`config.mk`:
```
export PLATFORM = asap7
export DESIGN_NAME = panda_risc_v_flush_ctrl
export DESIGN_NICKNAME = d
export VERILOG_FILES = /design/src/rtl/panda_risc_v_flush_ctrl_pkg.sv /design/src/rtl/panda_risc_v_flush_ctrl.sv
export SDC_FILE = /design/constraint.sdc
export NUM_CORES = 1
export LEC_CHECK = 0
export BUFFER_PORTS_ARGS = -buffer_cell BUFx2_ASAP7_75t_R
export CAP_MARGIN = 25
export CORE_UTILIZATION = 50
export CORNER = BC
export CTS_CLUSTER_DIAMETER = 5
export CTS_CLUSTER_SIZE = 20
export DETAILED_ROUTE_END_ITERATION = 10
export PLACE_DENSITY = 0.87
export REMOVE_ABC_BUFFERS = 1
export SLEW_MARGIN = 40
export SYNTH_ARGS = -nofsm -noshare
export SYNTH_HDL_FRONTEND = slang
export SYNTH_SLANG_ARGS = --single-unit
```
`constraint.sdc`:
```
# times in ps, capacitances in fF
create_clock -name clk -period 330 [get_ports clk]
set_clock_uncertainty 15 [all_clocks]
set_input_delay 0 -clock clk [delete_from_list [all_inputs] [get_ports clk]]
set_output_delay 0 -clock clk [all_outputs]
set_load 10 [all_outputs]
```
`src/rtl/panda_risc_v_flush_ctrl_pkg.sv`:
```
// Flush controller shared definitions: FSM encodings,
// flush source codes and small helpers.
package panda_risc_v_flush_ctrl_pkg;

  localparam logic [2:0] ST_IDLE     = 3'd0;
  localparam logic [2:0] ST_WAIT_LSU = 3'd1;
  localparam logic [2:0] ST_FLUSH    = 3'd2;
  localparam logic [2:0] ST_INV      = 3'd3;
  localparam logic [2:0] ST_REDIRECT = 3'd4;
  localparam logic [2:0] ST_ACK      = 3'd5;

  localparam logic SRC_CMT    = 1'b0;
  localparam logic SRC_FENCEI = 1'b1;

  typedef enum logic [2:0] {
    IDLE     = ST_IDLE,
    WAIT_LSU = ST_WAIT_LSU,
    FLUSH    = ST_FLUSH,
    INV      = ST_INV,
    REDIRECT = ST_REDIRECT,
    ACK      = ST_ACK
  } flush_state_e;

  function automatic logic [15:0] sat_inc16(
    input logic [15:0] v
  );
    return (v == 16'hFFFF) ? v : v + 16'd1;
  endfunction

endpackage

```
`src/rtl/panda_risc_v_flush_ctrl.sv`:
```
// Pipeline flush sequencer: drains the LSU, flushes the pipe,
// optionally invalidates the I-cache, redirects fetch, then acks.
module panda_risc_v_flush_ctrl
  import panda_risc_v_flush_ctrl_pkg::*;
#(
  parameter real    simulation_delay = 1,
  parameter integer DRAIN_TIMEOUT    = 255
) (
  input  logic        clk,
  input  logic        resetn,
  input  logic        cmt_flush_req,
  input  logic [31:0] cmt_flush_addr,
  output logic        cmt_flush_ack,
  input  logic        fencei_req,
  input  logic [31:0] fencei_addr,
  output logic        fencei_ack,
  input  logic        lsu_idle,
  output logic        pipe_flush,
  output logic        icache_inv_req,
  input  logic        icache_inv_done,
  output logic [31:0] m_redirect_addr,
  output logic        m_redirect_valid,
  input  logic        m_redirect_ready,
  output logic        flush_busy,
  output logic        drain_timeout,
  output logic        overlap_err,
  output logic [15:0] flush_cnt
);

  localparam logic [31:0] TMO = 32'(DRAIN_TIMEOUT);

  // simulation_delay only shapes behavioural models; updates here are zero-delay
  if (simulation_delay < 0.0) begin : g_neg_delay
  end

  flush_state_e state;
  flush_state_e state_nxt;
  logic         src;
  logic [31:0]  addr_q;
  logic [31:0]  wait_cnt;

  always_comb begin
    state_nxt = state;
    unique case (state)
      IDLE: begin
        if (cmt_flush_req || fencei_req)
          state_nxt = WAIT_LSU;
      end
      WAIT_LSU: begin
        if (lsu_idle)
          state_nxt = FLUSH;
      end
      FLUSH: begin
        state_nxt = (src == SRC_FENCEI) ? INV : REDIRECT;
      end
      INV: begin
        if (icache_inv_done)
          state_nxt = REDIRECT;
      end
      REDIRECT: begin
        if (m_redirect_ready)
          state_nxt = ACK;
      end
      ACK: begin
        state_nxt = IDLE;
      end
      default: begin
        state_nxt = IDLE;
      end
    endcase
  end

  always_ff @(posedge clk or negedge resetn) begin
    if (!resetn) begin
      state            <= IDLE;
      src              <= SRC_CMT;
      addr_q           <= '0;
      wait_cnt         <= '0;
      drain_timeout    <= 1'b0;
      overlap_err      <= 1'b0;
      flush_cnt        <= '0;
      pipe_flush       <= 1'b0;
      icache_inv_req   <= 1'b0;
      m_redirect_valid <= 1'b0;
      cmt_flush_ack    <= 1'b0;
      fencei_ack       <= 1'b0;
    end else begin
      state <= state_nxt;
      // commit wins a tie; a held fencei_req is picked up next IDLE
      if (state == IDLE) begin
        if (cmt_flush_req) begin
          addr_q <= cmt_flush_addr;
          src    <= SRC_CMT;
        end else if (fencei_req) begin
          addr_q <= fencei_addr;
          src    <= SRC_FENCEI;
        end
      end
      if (state == IDLE)
        wait_cnt <= '0;
      else if (state == WAIT_LSU && !lsu_idle && wait_cnt != TMO)
        wait_cnt <= wait_cnt + 32'd1;
      if (state == WAIT_LSU && wait_cnt == TMO)
        drain_timeout <= 1'b1;
      if (cmt_flush_req && state != IDLE)
        overlap_err <= 1'b1;
      // outputs are registered copies of the next-state decode
      pipe_flush       <= (state_nxt == FLUSH);
      icache_inv_req   <= (state_nxt == INV);
      m_redirect_valid <= (state_nxt == REDIRECT);
      cmt_flush_ack    <= (state_nxt == ACK) && (src == SRC_CMT);
      fencei_ack       <= (state_nxt == ACK) && (src == SRC_FENCEI);
      if (state_nxt == ACK)
        flush_cnt <= sat_inc16(flush_cnt);
    end
  end

  assign m_redirect_addr = addr_q;
  assign flush_busy      = (state != IDLE);

endmodule

```
`asap7_excerpts/config.mk`:
```
# Excerpt of asap7/config.mk
# The design's config.mk overrides what is set with ?=.
export DONT_USE_CELLS          = *x1p*_ASAP7* *xp*_ASAP7*
export DONT_USE_CELLS          += SDF* ICG*
export IO_PLACER_H             ?= M4
export IO_PLACER_V             ?= M5
export MIN_ROUTING_LAYER       ?= M2
export MIN_CLK_ROUTING_LAYER   ?= M4
export MAX_ROUTING_LAYER       ?= M7
```
`asap7_excerpts/tech.lef`:
```
# Excerpt of asap7/lef/asap7_tech_1x_201209.lef
LAYER M2
  TYPE ROUTING ;
  DIRECTION HORIZONTAL ;
  WIDTH 0.018 ;
  PITCH 0.045 0.036 ;
END M2
LAYER M3
  TYPE ROUTING ;
  DIRECTION VERTICAL ;
  PITCH 0.036 ;
  WIDTH 0.018 ;
END M3
LAYER M4
  TYPE ROUTING ;
  DIRECTION HORIZONTAL ;
  PITCH 0.048 ;
  WIDTH 0.024 ;
END M4
LAYER M5
  TYPE ROUTING ;
  DIRECTION VERTICAL ;
  PITCH 0.048 ;
  WIDTH 0.024 ;
END M5
LAYER M6
  TYPE ROUTING ;
  DIRECTION HORIZONTAL ;
  PITCH 0.064 ;
  WIDTH 0.032 ;
END M6
LAYER M7
  TYPE ROUTING ;
  DIRECTION VERTICAL ;
  PITCH 0.064 ;
  WIDTH 0.032 ;
  TYPE ROUTING ;
  DIRECTION VERTICAL ;
END M7
# Excerpt of asap7/lef/asap7sc7p5t_28_R_1x_220121a.lef
SITE asap7sc7p5t
  CLASS CORE ;
  SIZE 0.054 BY 0.270 ;
END asap7sc7p5t
```
`asap7_excerpts/setRC.tcl`:
```
# Excerpt of asap7/setRC.tcl
# kohm/um and fF/um, for estimates until the routed wires are extracted.
set_layer_rc -layer M2 -resistance 4.62311E-02 -capacitance 1.84542E-01
set_layer_rc -layer M3 -resistance 3.63251E-02 -capacitance 1.53955E-01
set_layer_rc -layer M4 -resistance 2.03083E-02 -capacitance 1.89434E-01
set_layer_rc -layer M5 -resistance 1.93005E-02 -capacitance 1.71593E-01
set_layer_rc -layer M6 -resistance 1.18619E-02 -capacitance 1.76146E-01
set_layer_rc -layer M7 -resistance 1.25311E-02 -capacitance 1.47030E-01
set_wire_rc -signal -resistance 3.23151E-02 -capacitance 1.73323E-01
set_wire_rc -clock -resistance 5.13971E-02 -capacitance 1.44549E-01
```
`asap7_excerpts/cells.lib`:
```
/* Parts of the Liberty data used for synthesis and timing (excerpt, values as in the source). It
   holds, for a selection of cell families, the type with the most total area after synthesis (run
   1). Some cells of the worst setup path after layout (run 1) are included. Some of that path's
   arcs have their delay table, in full. Units and nominal conditions, the same in each file, are
   given once. Other cells, attributes and tables are omitted. */
/* asap7/lib/NLDM/asap7sc7p5t_AO_RVT_FF_nldm_211120.lib.gz */
library (asap7sc7p5t_AO_RVT_FF_nldm_211120) {
  delay_model : table_lookup;
  capacitive_load_unit (1,ff);
  leakage_power_unit : "1pW";
  time_unit : "1ps";
  voltage_unit : "1V";
  input_threshold_pct_fall : 50;
  input_threshold_pct_rise : 50;
  nom_temperature : 0;
  nom_voltage : 0.77;
  output_threshold_pct_fall : 50;
  output_threshold_pct_rise : 50;
  slew_lower_threshold_pct_fall : 10;
  slew_lower_threshold_pct_rise : 10;
  slew_upper_threshold_pct_fall : 90;
  slew_upper_threshold_pct_rise : 90;
  operating_conditions (PVT_0P77V_0C) {
    process : 1;
    temperature : 0;
    voltage : 0.77;
  }
  cell (AOI21x1_ASAP7_75t_R) {
    area : 0.11664;
    leakage_power () {
      value : 80.7926;
    }
    pin (Y) {
      direction : output;
      function : "(!A1 * !B) + (!A2 * !B)";
      max_capacitance : 23.04;
    }
    pin (A1) {
      direction : input;
      capacitance : 1.23979;
    }
    pin (A2) {
      direction : input;
      capacitance : 1.08977;
    }
    pin (B) {
      direction : input;
      capacitance : 1.24162;
    }
  }
}
/* asap7/lib/NLDM/asap7sc7p5t_INVBUF_RVT_FF_nldm_220122.lib.gz */
library (asap7sc7p5t_INVBUF_RVT_FF_nldm_211120) {
  cell (INVx1_ASAP7_75t_R) {
    area : 0.04374;
    leakage_power () {
      value : 32.6162;
    }
    pin (Y) {
      direction : output;
      function : "!A";
      max_capacitance : 46.08;
    }
    pin (A) {
      direction : input;
      capacitance : 0.683716;
    }
  }
}
/* asap7/lib/NLDM/asap7sc7p5t_OA_RVT_FF_nldm_211120.lib.gz */
library (asap7sc7p5t_OA_RVT_FF_nldm_211120) {
  cell (OA211x2_ASAP7_75t_R) {
    area : 0.11664;
    leakage_power () {
      value : 109.87;
    }
    pin (Y) {
      direction : output;
      function : "(A1 * B * C) + (A2 * B * C)";
      max_capacitance : 92.16;
    }
    pin (A1) {
      direction : input;
      capacitance : 0.541166;
    }
    pin (A2) {
      direction : input;
      capacitance : 0.570419;
    }
    pin (B) {
      direction : input;
      capacitance : 0.437017;
    }
    pin (C) {
      direction : input;
      capacitance : 0.447261;
    }
  }
}
/* asap7/lib/NLDM/asap7sc7p5t_SIMPLE_RVT_FF_nldm_211120.lib.gz */
library (asap7sc7p5t_SIMPLE_RVT_FF_nldm_250407) {
  lu_table_template (delay_template_7x7) {
    variable_1 : input_net_transition;
    variable_2 : total_output_net_capacitance;
  }
  cell (NAND2x1_ASAP7_75t_R) {
    area : 0.08748;
    cell_leakage_power : 73.0228;
    leakage_power () {
      value : 73.0228;
    }
    pin (Y) {
      direction : output;
      function : "(!A) + (!B)";
      max_capacitance : 46.08;
    }
    pin (A) {
      direction : input;
      capacitance : 1.07898;
    }
    pin (B) {
      direction : input;
      capacitance : 1.08055;
    }
  }
  cell (XOR2x2_ASAP7_75t_R) {
    area : 0.16038;
    pin (Y) {
      direction : output;
      function : "(A * !B) + (!A * B)";
      max_capacitance : 92.16;
      timing () {
        related_pin : "B";
        timing_sense : non_unate;
        timing_type : combinational;
        cell_rise (delay_template_7x7) {
          index_1 ("5, 10, 20, 40, 80, 160, 320");
          index_2 ("1.44, 2.88, 5.76, 11.52, 23.04, 46.08, 92.16");
          values ( \
            "23.7563, 26.3745, 30.8549, 38.8895, 54.2573, 84.6917, 145.422", \
            "25.3921, 28.0178, 32.4869, 40.5247, 55.8974, 86.3347, 147.082", \
            "28.3523, 30.9757, 35.4471, 43.4804, 58.8523, 89.293, 150.045", \
            "32.7811, 35.3928, 39.8584, 47.8967, 63.2699, 93.7107, 154.458", \
            "39.2371, 41.8523, 46.3264, 54.3679, 69.7531, 100.177, 160.907", \
            "48.7828, 51.403, 55.8866, 63.9474, 79.327, 109.777, 170.522", \
            "63.5591, 66.2051, 70.6985, 78.7952, 94.2042, 124.651, 185.44" \
          );
        }
      }
    }
    pin (A) {
      direction : input;
      capacitance : 0.995826;
    }
    pin (B) {
      direction : input;
      capacitance : 1.08174;
    }
  }
}
/* asap7/lib/NLDM/asap7sc7p5t_SEQ_RVT_FF_nldm_220123.lib */
library (asap7sc7p5t_SEQ_RVT_FF_nldm_220123) {
  lu_table_template (delay_template_7x7) {
    variable_1 : input_net_transition;
    variable_2 : total_output_net_capacitance;
  }
  cell (DFFASRHQNx1_ASAP7_75t_R) {
    area : 0.37908;
    leakage_power () {
      value : 190.671;
    }
    pin (QN) {
      direction : output;
      function : "IQN";
      max_capacitance : 46.08;
      timing () {
        related_pin : "CLK";
        timing_sense : non_unate;
        timing_type : rising_edge;
        cell_fall (delay_template_7x7) {
          index_1 ("5, 10, 20, 40, 80, 160, 320");
          index_2 ("0.72, 1.44, 2.88, 5.76, 11.52, 23.04, 46.08");
          values ( \
            "36.5224, 40.4407, 46.7566, 56.3899, 71.9257, 99.6584, 153.253", \
            "38.0546, 41.9779, 48.2945, 57.9249, 73.4601, 101.169, 154.744", \
            "40.8568, 44.7739, 51.0991, 60.73, 76.2625, 103.966, 157.508", \
            "45.0069, 48.9207, 55.2367, 64.8754, 80.4174, 108.155, 161.747", \
            "50.5199, 54.4289, 60.7485, 70.3828, 85.9414, 113.695, 167.257", \
            "57.7569, 61.6462, 67.9493, 77.5765, 93.1119, 120.851, 174.49", \
            "66.8251, 70.6945, 76.9778, 86.5942, 102.135, 129.85, 183.41" \
          );
        }
      }
    }
    pin (CLK) {
      direction : input;
      capacitance : 0.503152;
    }
    pin (D) {
      direction : input;
      capacitance : 0.623429;
    }
    pin (RESETN) {
      direction : input;
      capacitance : 0.802909;
    }
    pin (SETN) {
      direction : input;
      capacitance : 1.16446;
    }
    ff (IQN,IQNN) {
      clear : "!SETN";
      clocked_on : "CLK";
      next_state : "!D";
      preset : "!RESETN";
    }
  }
}
```
Word-level counts from Yosys, hierarchy flattened
Index checks and enable logic that the tools add are counted.
{"block": "word_totals", "register_bits": 91, "input_bits": 71, "elab_cells": 53}
{"block": "op_classes", "add_sub_neg": 2, "n_eq_ne": 11, "mux": 12, "bitwise_logic": 2, "reduce_logical": 14}
{"op": "$mux 32", "count": 4}
{"op": "$add 32x1->32 const B", "count": 1}
{"op": "$eq 32x8->1 const B", "count": 1}
{"op": "$ne 32x8->1 const B", "count": 1}
{"op": "$add 16x1->16 const B", "count": 1}
{"op": "$eq 16x16->1 const B", "count": 1}
{"op": "$mux 3", "count": 5}
{"op": "$pmux 3 s5", "count": 1}
{"op": "$eq 3x2->1 const B", "count": 4}
{"op": "$eq 3x3->1 const B", "count": 3}
{"op": "$logic_and 1x1->1", "count": 6}
{"op": "$reduce_and 2->1", "count": 2}
{"op": "$reduce_bool 2->1", "count": 2}
{"op": "$eq 3x1->1 const B", "count": 1}
{"op": "$logic_not 3->1", "count": 1}
{"op": "$reduce_bool 3->1", "count": 1}
{"op": "$mux 1", "count": 2}
{"op": "$not 1->1", "count": 2}
{"op": "$logic_not 1->1", "count": 1}
{"op": "$logic_or 1x1->1", "count": 1}

Longest topological paths before layout
Gate-level depths: netlist (run 1).
{"block": "logic_depth", "word_depth": 5, "depth_mapped": 8, "depth_no_buf": 6}

Least setup slack after synthesis (run 1)
Ideal clock, no wire load.
{"block": "synth_path", "path_kind": "register -> register", "from": "reg wait_cnt[0]", "to": "reg wait_cnt[31]", "setup_time_ps": 14.6, "arrival_time_ps": 240.0, "required_time_ps": 300.4, "slack_ps": 60.4, "path_stages_with_launch": 8, "n_path_buf": 1, "synth_period_minus_slack_ps": 269.6, "path_cell_list": "DFFASRHQNx1 -> OR4x1 -> OR4x1 -> OR4x1 -> BUFx3 -> OR4x1 -> XOR2x2 -> AND2x4"}
{"block": "synth_via", "elab_chain_cells": 3}
{"item": "start: declaration", "line": "panda_risc_v_flush_ctrl.sv:40", "text": "logic [31:0] wait_cnt;"}
{"item": "start signal: assignment", "line": "panda_risc_v_flush_ctrl.sv:102", "text": "wait_cnt <= wait_cnt + 32'd1;"}
{"item": "$add 32x1->32 / $ne 32x8->1 (equally long branches)", "line": "panda_risc_v_flush_ctrl.sv:102, panda_risc_v_flush_ctrl.sv:101"}
{"item": "$mux 32 / $logic_and 1x1->1 (equally long branches)", "line": "panda_risc_v_flush_ctrl.sv:101", "text": "else if (state == WAIT_LSU && !lsu_idle && wait_cnt != TMO)"}
{"item": "$mux 32 / $reduce_bool 2->1 (equally long branches)"}
Several ways; a longest one is shown, not always the timed one. The select of a mux whose other input is x is not followed.
A chain may end at the register's enable or synchronous reset.

Worst setup path after layout (run 1)
{"block": "layout_path", "from": "reg wait_cnt[10]", "to": "reg wait_cnt[31]"}
Same word-level chain as after synthesis.

Cells and area after synthesis (run 1), for the excerpt's cell types
{"cell_type": "DFFASRHQNx1", "count": 91, "total_area_um2": 34.496}
{"cell_type": "OA211x2", "count": 39, "total_area_um2": 4.549}
{"cell_type": "INVx1", "count": 99, "total_area_um2": 4.330}
{"cell_type": "AOI21x1", "count": 37, "total_area_um2": 4.316}
{"cell_type": "NAND2x1", "count": 38, "total_area_um2": 3.324}
{"cell_type": "XOR2x2", "count": 5, "total_area_um2": 0.802}
{"cell_type": "types not in the excerpt (23)", "count": 173, "total_area_um2": 17.729}
{"cell_type": "total", "count": 482, "total_area_um2": 69.547}

Worst setup path after layout (run 1), arc by arc
Loads are pin plus wire capacitance. Wire resistance can move a delay away from a plain table lookup.
{"block": "layout_path_start", "path_kind": "register -> register", "launch_clock_arrival_ps": 48.5}
{"cell_type": "DFFASRHQNx1", "pins": "CLK to QN", "edge_in_out": "rise to fall", "input_wire_delay_ps": 0.0, "input_transition_ps": 20.2, "load_fF": 7.05, "arc_delay_ps": 64.0}
{"cell_type": "OR4x1", "pins": "A to Y", "edge_in_out": "fall to fall", "input_wire_delay_ps": 0.5, "input_transition_ps": 48.3, "load_fF": 0.92, "arc_delay_ps": 32.7}
{"cell_type": "OR4x1", "pins": "C to Y", "edge_in_out": "fall to fall", "input_wire_delay_ps": 0.1, "input_transition_ps": 11.6, "load_fF": 4.61, "arc_delay_ps": 38.1}
{"cell_type": "OR4x1", "pins": "D to Y", "edge_in_out": "fall to fall", "input_wire_delay_ps": 0.8, "input_transition_ps": 31.6, "load_fF": 9.85, "arc_delay_ps": 54.0}
{"cell_type": "OR4x1", "pins": "C to Y", "edge_in_out": "fall to fall", "input_wire_delay_ps": 1.0, "input_transition_ps": 57.8, "load_fF": 1.98, "arc_delay_ps": 37.4}
{"cell_type": "XOR2x2", "pins": "B to Y", "edge_in_out": "fall to rise", "input_wire_delay_ps": 0.2, "input_transition_ps": 17.6, "load_fF": 1.13, "arc_delay_ps": 27.1}
{"cell_type": "AND2x4", "pins": "B to Y", "edge_in_out": "rise to rise", "input_wire_delay_ps": 0.1, "input_transition_ps": 8.0, "load_fF": 0.69, "arc_delay_ps": 13.0}
{"block": "layout_path_end", "arrival_time_ps": 317.6, "required_time_ps": 350.4, "slack_ps": 32.8}

==> results of run 1 <==
==> placed cells by master, fill, tap and decap left out, types with 2 or more instances in the layout <==
| master | synthesis | layout |
|---|---|---|
| AO21x1 | 4 | 4 |
| OAI21x1 | 21 | 21 |
| NOR3x1 | 2 | 2 |
| OR5x1 | 6 | 6 |
| NOR2x1 | 7 | 7 |
| XOR2x2 | 5 | 5 |
| OR2x2 | 6 | 6 |
| NAND2x1 | 38 | 38 |
| BUFx2 | 20 | 372 |
| TIEHIx1 | 1 | 91 |
| AND2x2 | 13 | 13 |
| BUFx4 | 0 | 9 |
| BUFx6f | 0 | 2 |
| OR4x1 | 17 | 17 |
| BUFx3 | 5 | 7 |
| AND3x1 | 12 | 12 |
| OA211x2 | 39 | 39 |
| AND5x1 | 4 | 4 |
| INVx3 | 0 | 2 |
| AND4x1 | 5 | 5 |
| AND2x4 | 2 | 2 |
| DFFASRHQNx1 | 91 | 91 |
| INVx1 | 99 | 99 |
| OR3x1 | 28 | 28 |
| BUFx8 | 0 | 5 |
| XNOR2x2 | 10 | 10 |
| AOI21x1 | 37 | 37 |
| AOI211x1 | 5 | 5 |
==> repair_timing <==
action / 4_1_cts / 5_1_grt
hold endpoints to repair: 136 / 55
endpoints found under the setup margin: 0 / 0
setup buffers: 0 / 0
hold buffers: 160 / 87
==> path summary, 6_finish.rpt <==
| check | cells past startpoint | endpoint |
|---|---|---|
| worst min register to register | 1 | flush_cnt[15] |
| max in group asynchronous | 7 | pipe_flush |
| worst max-delay path | 6 | wait_cnt[31] |
| worst max register to register | 6 | wait_cnt[31] |
| min in group asynchronous | 7 | m_redirect_addr[6] |
| worst min-delay path | 7 | fencei_ack |
==> state kept, by name (all words and copies together) (netlist names) <==
signal / count
m_redirect_valid: 1
overlap_err: 1
cmt_flush_ack: 1
drain_timeout: 1
fencei_ack: 1
src: 1
m_redirect_addr: 32
flush_cnt: 16
pipe_flush: 1
state: 3
wait_cnt: 32
icache_inv_req: 1
==> stage by stage <==
step                      setup slack (ps)  area (sq um)   util
after floorplan                       50.8          71.5      -
after global placement                43.9          84.1  0.618
after detailed placement              38.5          84.1  0.618
after CTS                             35.4          97.7  0.718
after global routing                  27.1           104  0.765
final                                 32.8           104  0.765
==> cell type report <==
class,instances,area (sq um),area share
Tie cell,91,3.98,0.0383
Sequential cell,91,34.5,0.332
Tap cell,86,2.51,0.0241
Inverter,99,4.33,0.0416
Multi-Input combinational cell,265,28.7,0.276
Clock inverter,3,0.233,0.00224
Clock buffer,13,1.62,0.0156
Timing Repair Buffer,382,28.2,0.271
==> cell families (layout without fill, tap and decap cells) <==
group           Yosys count  in the layout  share of synthesized area
xor+xnor                 16             16                     0.0371
simple gates            140            140                      0.189
flops                    91             91                      0.496
other cells               1             91                   0.000629
buf+inv                 125            497                     0.0912
compound gates          109            109                      0.186
==> worst reg2reg max path, stage delays in order (launching register included) <==
cell and delay, ps:
DFFASRHQNx1 64, OR4x1 33, OR4x1 38, OR4x1 55, OR4x1 38, XOR2x2 27, AND2x4 13
==> power by group <==
group	leakage, nW	switching (mW)	internal (mW)
Clock	1.46	0.150	0.125
Sequential	10.1	0.109	0.480
Combinational	40.4	0.737	0.453
Total	52.0	0.995	1.06
==> routing by layer <==
metal	up-vias	global-route usage
M5	7	0.0424
M3	849	0.259
M4	163	0.0545
M6	2	0
M1	2417	-
M7	-	0
M2	3661	0.238
==> results.json, run 1 <==
{
  "outcome": "completed",
  "regToRegSetupSlack_ps": 33,
  "setup_viol": 0,
  "finalCriticalPeriod_ps": 297,
  "nNetsFinal": 1010,
  "worstSetupPathType": "reg2reg",
  "leakage_nw": 52.0,
  "cpMostUsedCell": "OR4x1",
  "netlist_instances": 482,
  "area_growth_pct": 49.6,
  "r2r-start": "wait_cnt[10]",
  "cts_tree": "done",
  "fmax_ghz": 3.37,
  "row_count": 43,
  "crit_chain": "OR4x1 > OR4x1 > OR4x1 > OR4x1 > XOR2x2 > AND2x4",
  "grt_max_degree": 92,
  "vias": 7099,
  "hold_path.class": "in2reg",
  "routed_via_density": 6.89,
  "core_area_sq_um": 136,
  "die_h_um": 13.8,
  "grt_pass1_wl_um": 2970,
  "worstSetupStartpointType": "register",
  "pin_count": 127,
  "ys.flop_type": "DFFASRHQNx1",
  "ant_nets": 0,
  "post_drt_wl_per_cell_um": 2.33,
  "ir_worst_vdd_mv": 11.0,
  "dr.pass1.iters": 4,
  "netlist_area_sq_um": 69.5,
  "min_from": "m_redirect_ready",
  "slew_violations": 0,
  "critPathRequiredTime_ps": 350,
  "gr-total-overflow": 0,
  "top_layer_used": "M7",
  "ys_ff_latch": 91,
  "m3_length_um": 1230,
  "fill_cells": 472,
  "rsz0062_at_grt": "false",
  "place_hpwl_um": 1050,
  "port-buffer-count": 126,
  "cp_max_fo": 9,
  "synth_most_common_cell": "INVx1",
  "final_cells": 1030,
  "yosysTopAreaCell": "DFFASRHQNx1",
  "place_inst": 767,
  "synth_common_cells": "INVx1 (99), DFFASRHQNx1 (91), OA211x2 (39)",
  "post-route-period-util": 0.900,
  "gp_congestion": 0.569,
  "cts_buffer_depth": 2,
  "syn_area_per_cell_sq_um": 0.144,
  "crit_path_max_incr_delay_ps": 64,
  "layout-drive-gt1-share": 0.503,
  "worstMarginPinSlew_ps": 158,
  "synth_top_area_share": 0.496,
  "async_flop_share": 1.00,
  "yosys-top-cells-area": "DFFASRHQNx1 (50%), OA211x2 (6.5%), INVx1 (6.2%), AOI21x1 (6.2%), NAND2x1 (4.8%)",
  "timing.hold.ws_ps": 1.41,
  "clock-sinks": 91,
  "cts_root_buffer": "BUFx4",
  "ys_warn_count": 1,
  "tns_ps": 0,
  "max_slew_margin": 0.506,
  "path_buf_inv": 0,
  "ys_types": 29,
  "crit_family": "simple AND/OR/NAND/NOR gates",
  "grt_pass1_vias": 5986,
  "cp.arrival_ps": 318,
  "initial_core_util": 0.511,
  "m2_length_um": 611,
  "dieArea_sq_um": 190,
  "numCtsBuffers": 9,
  "dr_wl_m4_um": 352,
  "clkTransAtPathRegs_ps": 23,
  "insertedDiodeCount": 0,
  "seq_area_frac_synth": 0.496,
  "powerDensity_mw_per_mm2": 19700,
  "routed_wl_um": 2400,
  "cap_violations": 0,
  "fp.dieW_um": 13.8,
  "dr.first_iter.drc_count": 263,
  "drc": 0,
  "grt_usage": 0.121,
  "htreeDepth": 3,
  "startpoint": "wait_cnt[10]",
  "worst_setup_path_end_kind": "register",
  "slowest_stage": "DFFASRHQNx1",
  "clock_latency_ps": 50,
  "hold_viol_final": 0,
  "power.total_mw": 2.05
}
Note: power is estimated with default switching activity, not from simulation.
==> run 2, diff against run 1 <==
- clock period: 330 -> 310 ps (I/O delays scaled with it)
==> results.json, run 2 (synthesized netlist as in run 1, its figures left out) <==
{
  "cts_tree": "done",
  "min_path_cells": 7,
  "grt_pass1_vias": 5989,
  "numCtsBuffers": 9,
  "m3_length_um": 1270,
  "cap_violations": 0,
  "fp.dieW_um": 13.8,
  "worst-r2r-cell-count": 6,
  "cts_hold_buf": 161,
  "core_area_sq_um": 136,
  "regToRegSetupSlack_ps": 30,
  "worstSetupStartpointType": "register",
  "routed_wl_um": 2520,
  "clock_latency_ps": 50,
  "post-route-period-util": 0.903,
  "final_cells": 1027,
  "grt_usage": 0.123,
  "leakage_nw": 51.4,
  "place_hpwl_um": 1020,
  "worstSetupPathType": "reg2reg",
  "m2_length_um": 580,
  "pin_count": 127,
  "die_h_um": 13.8,
  "outcome": "completed",
  "final.setup.worst_slack_ps": 30.0,
  "drc": 0,
  "max_slew_margin": 0.501,
  "place_inst": 764,
  "rsz0062_at_grt": "false",
  "setup_viol": 0,
  "gp_congestion": 0.578,
  "powerDensity_mw_per_mm2": 21000,
  "area_growth_pct": 48.8,
  "tns_ps": 0,
  "gr-total-overflow": 0,
  "dr.first_iter.drc_count": 173,
  "clkTransAtPathRegs_ps": 22,
  "post_drt_wl_per_cell_um": 2.46,
  "place_ws_ps": 36.7,
  "initial_core_util": 0.511,
  "finalCriticalPeriod_ps": 280,
  "insertedDiodeCount": 0,
  "hold_viol_final": 0,
  "clock-sinks": 91,
  "ir_worst_vdd_mv": 9.48,
  "critPathRequiredTime_ps": 332,
  "dieArea_sq_um": 190,
  "worstMarginPinSlew_ps": 160,
  "grt_pass1_wl_um": 2980,
  "ant_nets": 0,
  "cts_buffer_depth": 2,
  "cp_max_fo": 12,
  "layout_commonest_cell": "BUFx2",
  "routed_via_density": 6.99,
  "htreeDepth": 3,
  "worst_setup_path_end_kind": "register",
  "row_count": 43,
  "fmax_ghz": 3.57,
  "port-buffer-count": 126,
  "nNetsFinal": 1007,
  "ctsResizeCount": 0,
  "final_util": 0.761,
  "dr_wl_m4_um": 369,
  "layout-drive-gt1-share": 0.502,
  "cts_root_buffer": "BUFx4",
  "grt_max_degree": 50,
  "final_cell_mix": "BUFx2 (375), INVx1 (99), DFFASRHQNx1 (91), TIEHIx1 (91), OA211x2 (39)",
  "dr.pass1.iters": 4,
  "post-cts-setup-buffers": 0,
  "cp.arrival_ps": 302,
  "vias": 7177,
  "hold_path.class": "in2reg",
  "slew_violations": 0
}
run 2: changes by cell type in the layout (fill, tap and decap cells not counted):
cell,before,now
BUFx12,0,1
BUFx2,372,375
BUFx3,7,5
BUFx6f,2,1
BUFx8,5,1
INVx4,1,0
INVx5,0,1
run 2: worst max-delay path: stages, from the launching register on:
cell and delay (ps):
DFFASRHQNx1 64, AND4x1 28, AND5x1 31, AND4x1 35, OR3x1 49, OR3x1 25, AND3x1 19
run 2: per-stage QoR:
stage | power, mW | area [sq um] | hold slack [ps]
finish | 2.17 | 103 | 3.01
global route | 2.20 | 103 | 1.27
CTS | 2.02 | 97.2 | -38.8
detailed placement | 1.57 | 83.7 | 3.08
global placement | 1.56 | 83.7 | 2.87
floorplan | 1.35 | 71.5 | -31.9
run 2: path summary, 6_finish.rpt:
check                                       from                  to
worst max-delay path                wait_cnt[10]        wait_cnt[18]
worst min-delay path            m_redirect_ready          fencei_ack
worst max register to register      wait_cnt[10]        wait_cnt[18]
worst min register to register     flush_cnt[15]       flush_cnt[15]
max in group asynchronous                 resetn  m_redirect_addr[0]
min in group asynchronous                 resetn          fencei_ack
run 2: cell type report:
cell class / count / area (sq um)
Clock buffer: 13 / 1.47
Clock inverter: 3 / 0.248
Fill cell: 462 / 32.6
Inverter: 99 / 4.33
Multi-Input combinational cell: 265 / 28.7
Sequential cell: 91 / 34.5
Tap cell: 86 / 2.51
Tie cell: 91 / 3.98
Timing Repair Buffer: 379 / 27.8
run 2: power breakdown:
group | switching (mW) | internal, mW | total, mW | leakage [nW]
logic | 0.794 | 0.470 | 1.26 | 39.9
clock network | 0.159 | 0.120 | 0.279 | 1.33
registers | 0.119 | 0.512 | 0.630 | 10.1
total | 1.07 | 1.10 | 2.17 | 51.4
run 2: layer usage:
| metal | vias to the layer above | global-route usage | part of all wire |
|---|---|---|---|
| M7 | - | 0 | 0.0099 |
| M6 | 10 | 0 | 0.0016 |
| M5 | 12 | 0.0553 | 0.11 |
| M4 | 213 | 0.0563 | 0.15 |
| M3 | 908 | 0.261 | 0.50 |
| M2 | 3623 | 0.229 | 0.23 |
| M1 | 2411 | - | - |
==> run 3, diff against run 2 <==
- BUFFER_PORTS_ARGS: -buffer_cell BUFx2_ASAP7_75t_R -> -buffer_cell BUFx4_ASAP7_75t_R
- REMOVE_ABC_BUFFERS: 1 -> unset
==> results.json, run 3 (synthesized netlist as in run 1, its figures left out) <==
{
  "drc": 0,
  "die_h_um": 13.8,
  "pin_count": 127,
  "gr-total-overflow": 0,
  "leakage_nw": 55.0,
  "slew_violations": 0,
  "cap_violations": 0,
  "ant_nets": 0,
  "ctsResizeCount": 0,
  "m3_length_um": 1140,
  "hold_viol_final": 0,
  "post-route-period-util": 0.908,
  "rsz0062_at_grt": "false",
  "max_slew_margin": 0.520,
  "cp_max_fo": 12,
  "worst_setup_path_end_kind": "register",
  "cts_root_buffer": "BUFx4",
  "grt_max_degree": 92,
  "layout-drive-gt1-share": 0.484,
  "area_growth_pct": 51.0,
  "routed_wl_um": 2290,
  "final_cell_mix": "BUFx2 (219), BUFx4 (135), INVx1 (99)",
  "m2_length_um": 639,
  "cts_buffer_depth": 2,
  "clkTransAtPathRegs_ps": 22,
  "place_inst": 761,
  "core_area_sq_um": 136,
  "fill_cells": 421,
  "initial_core_util": 0.511,
  "regToRegSetupSlack_ps": 29,
  "critPathRequiredTime_ps": 330,
  "cts_tree": "done",
  "htreeDepth": 3,
  "worstSetupPathType": "reg2reg",
  "grt_pass1_vias": 5955,
  "post-cts-setup-buffers": 0,
  "vias": 6871,
  "fp.dieW_um": 13.8,
  "worst-r2r-cell-count": 6,
  "layout_commonest_cell": "BUFx2",
  "dieArea_sq_um": 190,
  "row_count": 43,
  "dr.pass1.iters": 4,
  "port-buffer-count": 126,
  "post_drt_wl_per_cell_um": 2.30,
  "worstMarginPinSlew_ps": 153,
  "numCtsBuffers": 9,
  "slowest_stage": "DFFASRHQNx1",
  "clock_latency_ps": 50,
  "fmax_ghz": 3.55,
  "place_hpwl_um": 1050,
  "grt_pass1_wl_um": 2950,
  "clock-sinks": 91,
  "finalCriticalPeriod_ps": 281,
  "top_layer_used": "M6",
  "grt_usage": 0.121,
  "cts_hold_buf": 156,
  "dr.first_iter.drc_count": 247,
  "routed_via_density": 6.91,
  "hold_path.class": "in2reg",
  "final_cells": 995,
  "powerDensity_mw_per_mm2": 20700,
  "tns_ps": 0,
  "crit_path_max_incr_delay_ps": 64,
  "dr_wl_m4_um": 374,
  "ir_worst_vdd_mv": 10.9,
  "min_path_cells": 7,
  "gp_congestion": 0.567,
  "cp.arrival_ps": 302,
  "outcome": "completed",
  "setup_viol": 0,
  "insertedDiodeCount": 0,
  "worstSetupStartpointType": "register",
  "nNetsFinal": 977,
  "crit_chain": "AND4x1 > AND5x1 > AND4x1 > OR3x1 > OR3x1 > AND3x1"
}
==> run 3: worst paths after layout <==
check | start | endpoint
min in group asynchronous | resetn | wait_cnt[16]
worst min-delay path | cmt_flush_addr[15] | m_redirect_addr[15]
max in group asynchronous | resetn | m_redirect_addr[16]
worst max register to register | wait_cnt[10] | wait_cnt[20]
worst min register to register | flush_cnt[15] | flush_cnt[15]
worst max-delay path | wait_cnt[10] | wait_cnt[20]
==> run 3: layout make-up <==
cell class,count,area [sq um],area share
Sequential cell,91,34.5,0.328
Tie cell,91,3.98,0.0379
Clock buffer,10,0.991,0.00944
Inverter,99,4.33,0.0412
Tap cell,86,2.51,0.0239
Multi-Input combinational cell,265,28.7,0.273
Clock inverter,4,0.335,0.00319
Timing Repair Buffer,349,29.7,0.283
==> run 3: layer usage <==
layer	vias up	GRT usage
M1	2350	-
M2	3596	0.234
M3	818	0.253
M4	105	0.0638
M5	2	0.0424
M6	0	0
M7	-	0
==> run 3: per-stage QoR <==
stage	power [mW]	util	area (sq um)	hold slack (ps)	setup slack, ps
floorplan	1.39	-	73.5	-31.9	40.4
global placement	1.63	0.641	87.2	7.12	42.8
detailed placement	1.65	0.641	87.2	7.13	38.0
CTS	2.06	0.734	99.9	-33.8	33.0
global route	2.22	0.772	105	0.454	25.6
finish	2.17	0.772	105	2.14	28.6
==> run 3: critical path, delay by kind of cell, from the launching register on <==
kind          cells  cell delay [ps]
flops             1               64
simple gates      6              185
==> run 3: power by group <==
group | switching (mW) | internal [mW] | total, mW
sequential | 0.119 | 0.511 | 0.631
clock | 0.152 | 0.0818 | 0.234
combinational | 0.769 | 0.540 | 1.31
total | 1.04 | 1.13 | 2.17
